==> src/rtl/seg_size_scheduler_pkg.sv <==
// Shared constants, candidate table and FSM state type for the segmentation scheduler.
package seg_pkg;

    localparam int K_PLUS_BYTES  = 768;
    localparam int K_MINUS_BYTES = 132;
    localparam int CB_CRC_BYTES  = 3;
    localparam int MAX_TB_BYTES  = 1659;

    typedef struct packed {
        logic [1:0]  cplus;
        logic [1:0]  cminus;
        logic [15:0] cap;
    } cand_t;

    typedef enum logic [1:0] {
        IDLE = 2'd0,
        EVAL = 2'd1,
        PUSH = 2'd2,
        ERR  = 2'd3
    } state_e;

    // Payload capacity: per-block CRC only exists once the TB is split into several blocks.
    function automatic logic [15:0] cand_cap(input int cp, input int cm);
        int raw;
        raw = cp * K_PLUS_BYTES + cm * K_MINUS_BYTES;
        if ((cp + cm) > 1) begin
            raw = raw - (cp + cm) * CB_CRC_BYTES;
        end else begin
            raw = raw;
        end
        return 16'(raw);
    endfunction

    localparam cand_t CAND_TABLE [0:4] = '{
        '{2'd0, 2'd1, cand_cap(0, 1)},
        '{2'd1, 2'd0, cand_cap(1, 0)},
        '{2'd1, 2'd1, cand_cap(1, 1)},
        '{2'd2, 2'd0, cand_cap(2, 0)},
        '{2'd2, 2'd1, cand_cap(2, 1)}
    };

endpackage

==> src/rtl/seg_size_scheduler_cand_rom.sv <==
// Combinational candidate lookup: index -> {C+, C-, capacity}, ascending capacity order.
module seg_cand_rom
    import seg_pkg::*;
(
    input  logic [2:0] idx,
    output cand_t      cand
);

    // Table lookup; out-of-range indices yield an empty candidate.
    always_comb begin
        case (idx)
            3'd0:    cand = CAND_TABLE[0];
            3'd1:    cand = CAND_TABLE[1];
            3'd2:    cand = CAND_TABLE[2];
            3'd3:    cand = CAND_TABLE[3];
            3'd4:    cand = CAND_TABLE[4];
            default: cand = '{2'd0, 2'd0, 16'd0};
        endcase
    end

endmodule

==> src/rtl/seg_size_scheduler.sv <==
// Segmentation-parameter scheduler: picks the smallest fitting code-block set and pushes {C+,C-,F}.
// Optional SEG_STATS_EN adds saturating success/error counters.
module seg_size_scheduler
    import seg_pkg::*;
#(
    parameter int TB_W = 16
) (
    input  logic            clk,
    input  logic            reset,
    input  logic            tb_valid,
    output logic            tb_ready,
    input  logic [TB_W-1:0] tb_bytes,
    input  logic            size_fifo_full,
    output logic            size_wreq,
    output logic [19:0]     size_data,
    output logic            seg_err
`ifdef SEG_STATS_EN
    ,
    output logic [15:0]     stat_ok,
    output logic [15:0]     stat_err
`endif
);

    state_e          state_r, next_state_s;
    logic [2:0]      idx_r;
    logic [TB_W-1:0] b_r;
    logic [19:0]     data_r;
    logic            ready_r, err_r;
    cand_t           cand_s;
    logic [TB_W-1:0] cap_s, fill_s;
    logic            accept_s, match_s, inc_s;

    seg_cand_rom u_rom (
        .idx  (idx_r),
        .cand (cand_s)
    );

    assign cap_s  = TB_W'(cand_s.cap);
    assign fill_s = cap_s - b_r;

    // Next-state and control decode.
    always_comb begin
        next_state_s = state_r;
        accept_s     = 1'b0;
        match_s      = 1'b0;
        inc_s        = 1'b0;
        case (state_r)
            IDLE: begin
                if (tb_valid && ready_r) begin
                    accept_s     = 1'b1;
                    next_state_s = EVAL;
                end else begin
                    next_state_s = IDLE;
                end
            end
            EVAL: begin
                if (b_r == {TB_W{1'b0}}) begin
                    next_state_s = ERR;
                end else if (cap_s >= b_r) begin
                    match_s      = 1'b1;
                    next_state_s = PUSH;
                end else if (idx_r == 3'd4) begin
                    next_state_s = ERR;
                end else begin
                    inc_s        = 1'b1;
                    next_state_s = EVAL;
                end
            end
            PUSH: begin
                if (!size_fifo_full) begin
                    next_state_s = IDLE;
                end else begin
                    next_state_s = PUSH;
                end
            end
            ERR:     next_state_s = IDLE;
            default: next_state_s = IDLE;
        endcase
    end

    // State, request and result registers; ready/err are registered from the next state.
    always_ff @(posedge clk) begin
        if (reset) begin
            state_r <= IDLE;
            idx_r   <= 3'd0;
            b_r     <= {TB_W{1'b0}};
            data_r  <= 20'd0;
            ready_r <= 1'b0;
            err_r   <= 1'b0;
        end else begin
            state_r <= next_state_s;
            ready_r <= (next_state_s == IDLE);
            err_r   <= (next_state_s == ERR);
            if (accept_s) begin
                b_r   <= tb_bytes;
                idx_r <= 3'd0;
            end else if (inc_s) begin
                idx_r <= idx_r + 3'd1;
            end
            if (match_s) begin
                data_r <= {cand_s.cplus, cand_s.cminus, 16'(fill_s)};
            end
        end
    end

    assign tb_ready  = ready_r;
    assign size_wreq = (state_r == PUSH) && !size_fifo_full;
    assign size_data = data_r;
    assign seg_err   = err_r;

`ifdef SEG_STATS_EN
    logic [15:0] ok_cnt_r, err_cnt_r;

    // Saturating event counters.
    always_ff @(posedge clk) begin
        if (reset) begin
            ok_cnt_r  <= 16'd0;
            err_cnt_r <= 16'd0;
        end else begin
            if (size_wreq && (ok_cnt_r != 16'hFFFF)) begin
                ok_cnt_r <= ok_cnt_r + 16'd1;
            end
            if (seg_err && (err_cnt_r != 16'hFFFF)) begin
                err_cnt_r <= err_cnt_r + 16'd1;
            end
        end
    end

    assign stat_ok  = ok_cnt_r;
    assign stat_err = err_cnt_r;
`endif

endmodule

==> config.mk <==
export PLATFORM = ihp-sg13g2
export DESIGN_NAME = seg_size_scheduler
export DESIGN_NICKNAME = d
export VERILOG_FILES = /design/src/rtl/seg_size_scheduler_pkg.sv /design/src/rtl/seg_size_scheduler_cand_rom.sv /design/src/rtl/seg_size_scheduler.sv
export SDC_FILE = /design/constraint.sdc
export NUM_CORES = 1
export LEC_CHECK = 0
export ABC_AREA = 1
export BUFFER_PORTS_ARGS = -buffer_cell sg13g2_buf_2
export CORE_MARGIN = 22
export CORE_UTILIZATION = 36
export DETAILED_ROUTE_END_ITERATION = 7
export PLACE_DENSITY = 0.54
export SLEW_MARGIN = 20
export SYNTH_ARGS = -nofsm -noshare
export SYNTH_HDL_FRONTEND = slang
export SYNTH_SLANG_ARGS = --single-unit
==> constraint.sdc <==
create_clock -name clk -period 5.4 [get_ports clk]
set_input_delay 0.54 -clock clk [delete_from_list [all_inputs] [get_ports clk]]
set_output_delay 0.54 -clock clk [all_outputs]
set_load 0.01 [all_outputs]
==> results of run 1 <==
==> placed cells by master (no fill, tap or decap), types with 8 or more instances in the layout <==
cell | netlist | final
buf_4 | 2 | 9
a21oi_1 | 21 | 21
nand2_1 | 52 | 52
tiehi | 1 | 42
inv_1 | 34 | 40
o21ai_1 | 19 | 19
nand4_1 | 19 | 19
dfrbpq_1 | 42 | 42
nand2_2 | 9 | 9
xnor2_1 | 10 | 10
nor2_1 | 36 | 36
buf_1 | 13 | 19
nand3_1 | 8 | 8
nor2b_1 | 18 | 18
buf_2 | 0 | 41
==> worst paths after layout <==
check,from,endpoint,slack (ps),depth (start not counted)
hold / removal,size_data[12],size_data[12],280,1
hold reg to reg,size_data[12],size_data[12],280,1
setup reg to reg,idx_r[0],size_data[19],2980,24
setup / recovery,idx_r[0],size_data[19],2980,24
==> registers in the layout (all words and copies together), names as in the netlist <==
signal and cells:
b_r 16, idx_r 3, seg_err 1, size_data 19
state_r 2, tb_ready 1
==> through the flow <==
step / hold WS, ps / area [um^2] / power, uW / worst slack [ps]
2_1_floorplan: 270 / 4620 / 740 / 3350
3_3_place_gp: 274 / 5010 / 820 / 2960
3_5_place_dp: 275 / 5010 / 820 / 2940
4_1_cts: 288 / 5170 / 957 / 2930
5_1_grt: 295 / 5170 / 1010 / 2630
6_report: 283 / 5170 / 946 / 2980
==> routing by layer <==
layer / vias up / part of all wire [%] / routed length [um] / GRT usage [%]
Metal1: 1175 / - / - / -
Metal2: 835 / 50 / 3790 / 10.7
Metal3: 16 / 50 / 3770 / 8.39
Metal4: 0 / 0.62 / 47 / 0
Metal5: - / 0 / 0 / 0
==> cell families after synthesis <==
| kind of cell | Yosys count | synth area share [%] |
|---|---|---|
| simple gates | 160 | 32.1 |
| compound gates | 40 | 8.40 |
| xor+xnor | 12 | 4.03 |
| flops | 42 | 47.6 |
| other cells | 2 | 0.336 |
| buf+inv | 51 | 7.56 |
==> synth_stat cells, types with 2 or more instances <==
cell and n:
nor3_1 3, and3_1 5, nand2_2 9, nand2b_1 2
nand2_1 52, nor2_1 36, nor4_1 3, buf_4 2
o21ai_1 19, a21oi_1 21, nor2_2 2, xor2_1 2
dfrbpq_1 42, nand3_1 8, xnor2_1 10, buf_1 13
nor2b_1 18, nand4_1 19, inv_1 34
==> cell type report <==
type | instances | area (um^2) | area share [%]
clock buffer | 9 | 131 | 2.53
clock inverter | 6 | 32.7 | 0.632
inverter | 36 | 203 | 3.93
multi-input combinational | 212 | 1920 | 37.2
sequential | 42 | 2060 | 39.8
tie | 43 | 312 | 6.04
timing repair buffer | 60 | 510 | 9.86
==> power by group <==
| group | total, uW | internal, uW | switching, uW |
|---|---|---|---|
| registers | 504 | 486 | 18.3 |
| logic | 306 | 120 | 187 |
| clock network | 136 | 64.5 | 71.1 |
| total | 946 | 670 | 276 |
==> impl_metrics.toml, run 1 <==
[detailed_routing]
drc = 0
wirelength_mm = 7.61
viasPerCell = 4.97
firstDrtPassIters = 4
final_antenna_net_count = 0
routedWlPerCell_um = 18.7
num_vias = 2026
drt_iter0_drc = 58

[job]
maxCapViolCount = 0

[layout]
final_core_util_pct = 44.6
antenna_cells = 0
stdcell_count = 408
drive_gt1_share_pct = 15.7
nFillCells = 759
area_growth_syn_to_layout_pct = 19.6
final_nets = 424

[clock_network]
cts_tree = "built"
cts_made_buffers = 9
clk-insertion-delay-late_ps = 230
clk_pin_slew_ps = 40
clock_path_buffers = 2
post-cts-setup-buffers = 0
cts_hold_buf = 0
cts-htree-levels = 3
clockRootBuffer = "buf_4"
cts_resized = 0
cts.sinks = 42

[critical_path]
path_cells = "nor2_2 > nand2_2 > buf_1 > nand2_2 > nor2_2 > inv_4 > nand2_2 > o21ai_1 > nand2_2 > nand2_2 > nand2_2 > nand2_1 > nand2_2 > nand2_2 > nand2_2 > nand2_1 > nand4_1 > nand2_1 > nand3_1 > nor4_2 > nand3_1 > buf_1 > nor2b_1 > nor2_1"
critPathArrivalTime_ps = 2520
worstPathRequired_ps = 5500
crit_path_start_kind = "register"
cp_slowest_cell = "nand3_1"
slowest_delay_ps = 230
path_class = "register to register"
cp_common_cell = "nand2_2"
end_kind = "register"
critical_path.top_delay_family = "simple AND/OR/NAND/NOR gates"
crit_fanout = 8
crit_buf_inv = 3

[sta]
grt_setup_unrepaired = "false"
timing.final.crit_share_pct = 44.7
fin_crit_ps = 2420
drv_fanout = 0
tns_ps = 0
max_freq_mhz = 414
maxSlewViolCount = 0
slew_headroom_pct = 86.1
hold_viol = 0
tightestPinTransition_ps = 349
clock_skew_ps = 5.39
setup_viol = 0

[synthesis]
yosysSeqAreaShare_pct = 47.6
synth-main-ff-cell = "dfrbpq_1"
syn_inst = 307
yosysWarnings = 1
syn_area_um2 = 4320
ys_seq_elements = 42
ys_types = 26
synth_area_leaders = "dfrbpq_1 48%, nand2_1 8.7%, nor2_1 6.0%"
synth_top_area_share_pct = 47.6
yosysTopAreaCell = "dfrbpq_1"
synth.avg_cell_area_um2 = 14.1

[floorplan]
die_w_um = 154
core_area_um2 = 11600
die_y_um = 154
start_util_pct = 37.3
tap_cells = 0
rows = 28
dieArea_um2 = 23600
ios = 43

[min_path]
hold_class = "register to register"

[placed_design]
dp_cells = 393
gp_congestion = 0.502
io_buffers = 41
hpwl_mm = 6.37

[global_routing]
grt_pass1_wl_mm = 12.7
grt_pass1_vias = 2209
gr-usage-all-layers_pct = 4.71
grt_start_max_net_pins = 9
grt_antenna_before_repair = 0
overflow = 0

[outcome]
status = "finished clean"

[power_and_ir_drop]
powerDensity_nw_per_um2 = 183
p_leak_uw = 0.410
ir_drop_mv = 3.04
Note: power is estimated with default switching activity, not from simulation.
==> run 2, diff against run 1 <==
==> constraint.sdc (replaced) <==
create_clock -name clk -period 2.4 [get_ports clk]
set_input_delay 0.24 -clock clk [delete_from_list [all_inputs] [get_ports clk]]
set_output_delay 0.24 -clock clk [all_outputs]
set_load 0.01 [all_outputs]
==> run 2 against run 1 <==
Against the previous run: global-route usage decreased by 0.068 points; sequential share of layout area decreased by 0.53 points; power increased by 130%; critical endpoint is now size_data[4]; largest power group unchanged; highest routed layer unchanged.
==> impl_metrics.toml, run 2 (synthesis results as in run 1) <==
[layout]
largest_reg_flops = 19
nFillCells = 731
drive_gt1_share_pct = 17.6
final_core_util_pct = 45.3
area_growth_syn_to_layout_pct = 21.3
final_common_cell = "nand2_1"
antenna_cells = 0
final_nets = 430
final_area_um2 = 5240
layout_common_cells = "51 x nand2_1, 45 x buf_2, 42 x tiehi, 41 x dfrbpq_1, 40 x inv_1"

[detailed_routing]
viasPerCell = 5.04
final_antenna_net_count = 0
num_vias = 2088
wirelength_mm = 7.77
firstDrtPassIters = 4
drt_iter0_drc = 88
drc = 0
routedWlPerCell_um = 18.8

[critical_path]
end_kind = "register"
cp_slowest_cell = "dfrbpq_2"
crit_path_start_kind = "register"
crit_buf_inv = 4
cp_common_cell = "nand2_2"
slowest_delay_ps = 220
critical_path.top_delay_family = "simple AND/OR/NAND/NOR gates"
path_class = "register to register"
worstPathRequired_ps = 2510
critPathArrivalTime_ps = 2320
path_cells = "inv_2 > nand3_1 > nand2_2 > nor2_2 > inv_4 > nand2_2 > o21ai_1 > nand2_2 > nand2_2 > nand2_2 > nand2_1 > nand2_2 > nand2_2 > nand2_2 > nand2_1 > nand4_1 > nand2_1 > nand3_1 > nor4_2 > nand3_1 > buf_4 > buf_2 > nor2b_1 > nor2_1"
crit_fanout = 8

[sta]
hold_viol = 0
layout_setup_ws_ps = 194
tns_ps = 0
tightestPinTransition_ps = 471
fin_crit_ps = 2210
drv_fanout = 0
slew_headroom_pct = 81.2
setup_viol = 0
maxSlewViolCount = 0
max_freq_mhz = 453
clock_skew_ps = 8.77
timing.final.crit_share_pct = 91.9
grt_setup_unrepaired = "false"

[placed_design]
place_area_um2 = 5020
hpwl_mm = 6.29
pre_cts_ws_ps = 66.7
io_buffers = 41
gp_congestion = 0.498

[clock_network]
cts.sinks = 42
clk-insertion-delay-late_ps = 230
cts_made_buffers = 9
clockRootBuffer = "buf_4"
cts-htree-levels = 3
cts_tree = "built"
clk_pin_slew_ps = 50
clock_path_buffers = 2

[power_and_ir_drop]
power.total_uw = 2170
ir_drop_mv = 6.45
powerDensity_nw_per_um2 = 413
p_leak_uw = 0.411

[floorplan]
core_area_um2 = 11600
dieArea_um2 = 23600
die_w_um = 154
die_y_um = 154
start_util_pct = 37.3
tap_cells = 0
rows = 28
ios = 43

[outcome]
status = "finished clean"

[global_routing]
grt_start_max_net_pins = 9
grt_pass1_vias = 2200
overflow = 0
grt_antenna_before_repair = 0
gr-usage-all-layers_pct = 4.64
grt_pass1_wl_mm = 12.4

[job]
maxCapViolCount = 0

[min_path]
hold_class = "input pin to register"
-- run 2: changes by cell type in the layout (fill, tap and decap cells not counted), sizes merged --
cell | before | now
buf | 69 | 75
-- run 2: cell type report --
type,instances,area [um^2],area share (%)
inverters,36,203,3.88
flip-flops and latches,42,2060,39.3
clock inverters,6,32.7,0.623
repair buffers,66,575,11.0
multi-input cells,212,1930,36.8
clock buffers,9,131,2.49
tie cells,43,312,5.95
-- run 2: what timing repair did --
action                     CTS  global route
setup buffers                0             6
setup endpoints to repair    0            26
hold endpoints to repair     0             0
gates resized for setup      0             6
hold buffers                 0             0
-- run 2: layer usage --
layer | GRT usage [%] | routed length, um | vias to the layer above
Metal2 | 10.3 | 3780 | 879
Metal5 | 0 | 0 | -
Metal4 | 0 | 98 | 0
Metal1 | - | - | 1186
Metal3 | 8.48 | 3900 | 23
-- run 2: report_power, final --
group	internal [uW]	switching [uW]	total (uW)
combinational	291	421	712
clock	146	174	320
sequential	1090	40.4	1130
total	1530	636	2170
-- run 2: metrics by stage --
step / hold WS [ps] / instances
detailed placement: 275 / 393
global placement: 274 / 393
CTS: 114 / 408
floorplan: 270 / 348
global route: 108 / 414
finish: 123 / 414
-- run 2: final timing paths --
kind / start / end / slack [ps] / depth (start not counted)
worst max register to register: idx_r[2] / size_data[4] / 190 / 24
worst min register to register: size_data[14] / size_data[14] / 280 / 1
worst max-delay path: idx_r[2] / size_data[4] / 190 / 24
worst min-delay path: reset / state_r[0] / 120 / 2
==> run 3, diff against run 2 <==
--- a/config.mk
+++ b/config.mk
@@ -7,10 +7,12 @@
 export LEC_CHECK = 0
 export ABC_AREA = 1
 export BUFFER_PORTS_ARGS = -buffer_cell sg13g2_buf_2
+export CELL_PAD_IN_SITES_DETAIL_PLACEMENT = 1
+export CELL_PAD_IN_SITES_GLOBAL_PLACEMENT = 2
 export CORE_MARGIN = 22
 export CORE_UTILIZATION = 36
 export DETAILED_ROUTE_END_ITERATION = 7
-export PLACE_DENSITY = 0.54
+export PLACE_DENSITY = 0.81
 export SLEW_MARGIN = 20
 export SYNTH_ARGS = -nofsm -noshare
 export SYNTH_HDL_FRONTEND = slang
==> run 3 against run 2 <==
Against the previous run: critical path depth did not move; cell area rose by 0.62%; sequential power barely moved; clock-buffer cell count did not move; flip-flop and latch count did not move; combinational power rose by 4.1%; core utilization rose by 0.28 points; clock power fell by 2%; cell count rose by 1.2%; wire length rose by 12%; critical path type unchanged.
==> impl_metrics.toml, run 3 (synthesis results as in run 1) <==
[global_routing]
grt_antenna_before_repair = 0
grt_pass1_wl_mm = 13.8
grt_pass1_vias = 2310
overflow = 0
grt_start_max_net_pins = 9
gr-usage-all-layers_pct = 5.20

[sta]
tightestPinTransition_ps = 419
clock_skew_ps = 10.6
drv_fanout = 0
whs_ps = 122
tns_ps = 0
max_freq_mhz = 465
maxSlewViolCount = 0
timing.final.crit_share_pct = 89.6
hold_viol = 0
fin_crit_ps = 2150
setup_viol = 0
slew_headroom_pct = 83.3

[clock_network]
clk-insertion-delay-late_ps = 240
cts-htree-levels = 3
cts.sinks = 42
clk_pin_slew_ps = 40
clock_path_buffers = 2
cts_hold_buf = 0
clockRootBuffer = "buf_4"
cts_made_buffers = 9
cts_tree = "built"

[power_and_ir_drop]
ir_drop_mv = 3.49
powerDensity_nw_per_um2 = 416
power.total_uw = 2200
p_leak_uw = 0.374

[critical_path]
crit_fanout = 6
critPathArrivalTime_ps = 2250
cp_slowest_cell = "dfrbpq_2"
ff2ff_path_depth = 24
crit_start = "idx_r[1]"
cp_common_cell = "nand2_2"
rr_startpoint = "idx_r[1]"
endpoint = "idx_r[2]"
slowest_delay_ps = 210
end_kind = "register"
regToRegEndpoint = "idx_r[2]"
reg2reg_slack_ps = 250
worstPathRequired_ps = 2500
crit_path_start_kind = "register"
path_cells = "nor2_2 > nand2_2 > nand2_2 > nor2_2 > inv_4 > nand2_2 > o21ai_1 > nand2_2 > nand2_2 > nand2_2 > nand2_1 > nand2_2 > nand2_2 > nand2_2 > nand2_1 > nand4_1 > nand2_1 > nand3_1 > nor2b_1 > nand3_1 > buf_1 > nand3_1 > nand2_1 > a21oi_1"
path_class = "register to register"

[layout]
final_common_cell = "nand2_1"
drive_gt1_share_pct = 17.7
stdcell_count = 419
nFillCells = 859
layout_common_cells = "51 x nand2_1, 45 x buf_2, 42 x tiehi, 40 x inv_1, 39 x dfrbpq_1"
final_core_util_pct = 45.6
final_nets = 435
antenna_cells = 0
largest_reg_flops = 19
area_growth_syn_to_layout_pct = 22.1

[detailed_routing]
drt_iter0_drc = 73
firstDrtPassIters = 4
drc = 0
viasPerCell = 4.97
wirelength_mm = 8.71
num_vias = 2081
final_antenna_net_count = 0
routedWlPerCell_um = 20.8

[placed_design]
hpwl_mm = 7.16
gp_congestion = 0.498
dp_cells = 395
io_buffers = 41

[min_path]
hold_class = "input pin to register"
whs_path_depth = 2

[floorplan]
die_w_um = 154
tap_cells = 0
rows = 28
start_util_pct = 37.3
ios = 43
die_y_um = 154
core_area_um2 = 11600
dieArea_um2 = 23600

[outcome]
status = "finished clean"

[job]
maxCapViolCount = 0
## run 3: cell count changes in the layout (fill, tap and decap cells not counted), sizes merged
| cell | delta |
|---|---|
| buf | +5 |
## run 3: worst min-delay path by stage
stage / from / end
floorplan: b_r[12] / b_r[12]
global placement: size_data[15] / size_data[15]
detailed placement: size_data[14] / size_data[14]
CTS: reset / state_r[0]
global route: reset / state_r[0]
finish: reset / state_r[0]
## run 3: layer usage
metal | track usage (%) | up-vias | wire, um | share of wire (%)
Metal2 | 12.7 | 881 | 4610 | 53
Metal5 | 0 | - | 0 | 0
Metal3 | 8.55 | 2 | 4100 | 47
Metal4 | 0 | 0 | 3 | 0.034
Metal1 | - | 1198 | - | -
## run 3: timing repair
item,CTS,global route
resized for setup,0,8
endpoints found under the setup margin,0,26
setup buffers,0,9
## run 3: power breakdown
group	internal, uW	total [uW]	switching [uW]
clock	145	314	169
combinational	297	741	444
sequential	1090	1140	45.2
## run 3: layout make-up
type	instances	area, um^2	share of cell area, %
flip-flops and latches	42	2060	39.1
multi-input cells	212	1930	36.6
repair buffers	71	604	11.5
tie cells	43	312	5.91
inverters	36	203	3.85
clock buffers	9	131	2.48
clock inverters	6	32.7	0.619
## run 3: through the flow
stage          setup slack [ps]  area, um^2
6_report                    251        5280
3_3_place_gp                136        5020
4_1_cts                    37.0        5190
5_1_grt                   -19.7        5280
3_5_place_dp               50.3        5020
2_1_floorplan               352        4620
## run 3: worst max-delay path, delay by kind of cell (launching register included)
kind                   cells  cell delay (ps)
AOI/OAI and AO/OA          2              150
buffers and inverters      2              160
and+or+nand+nor           20             1500
DFF                        1              210
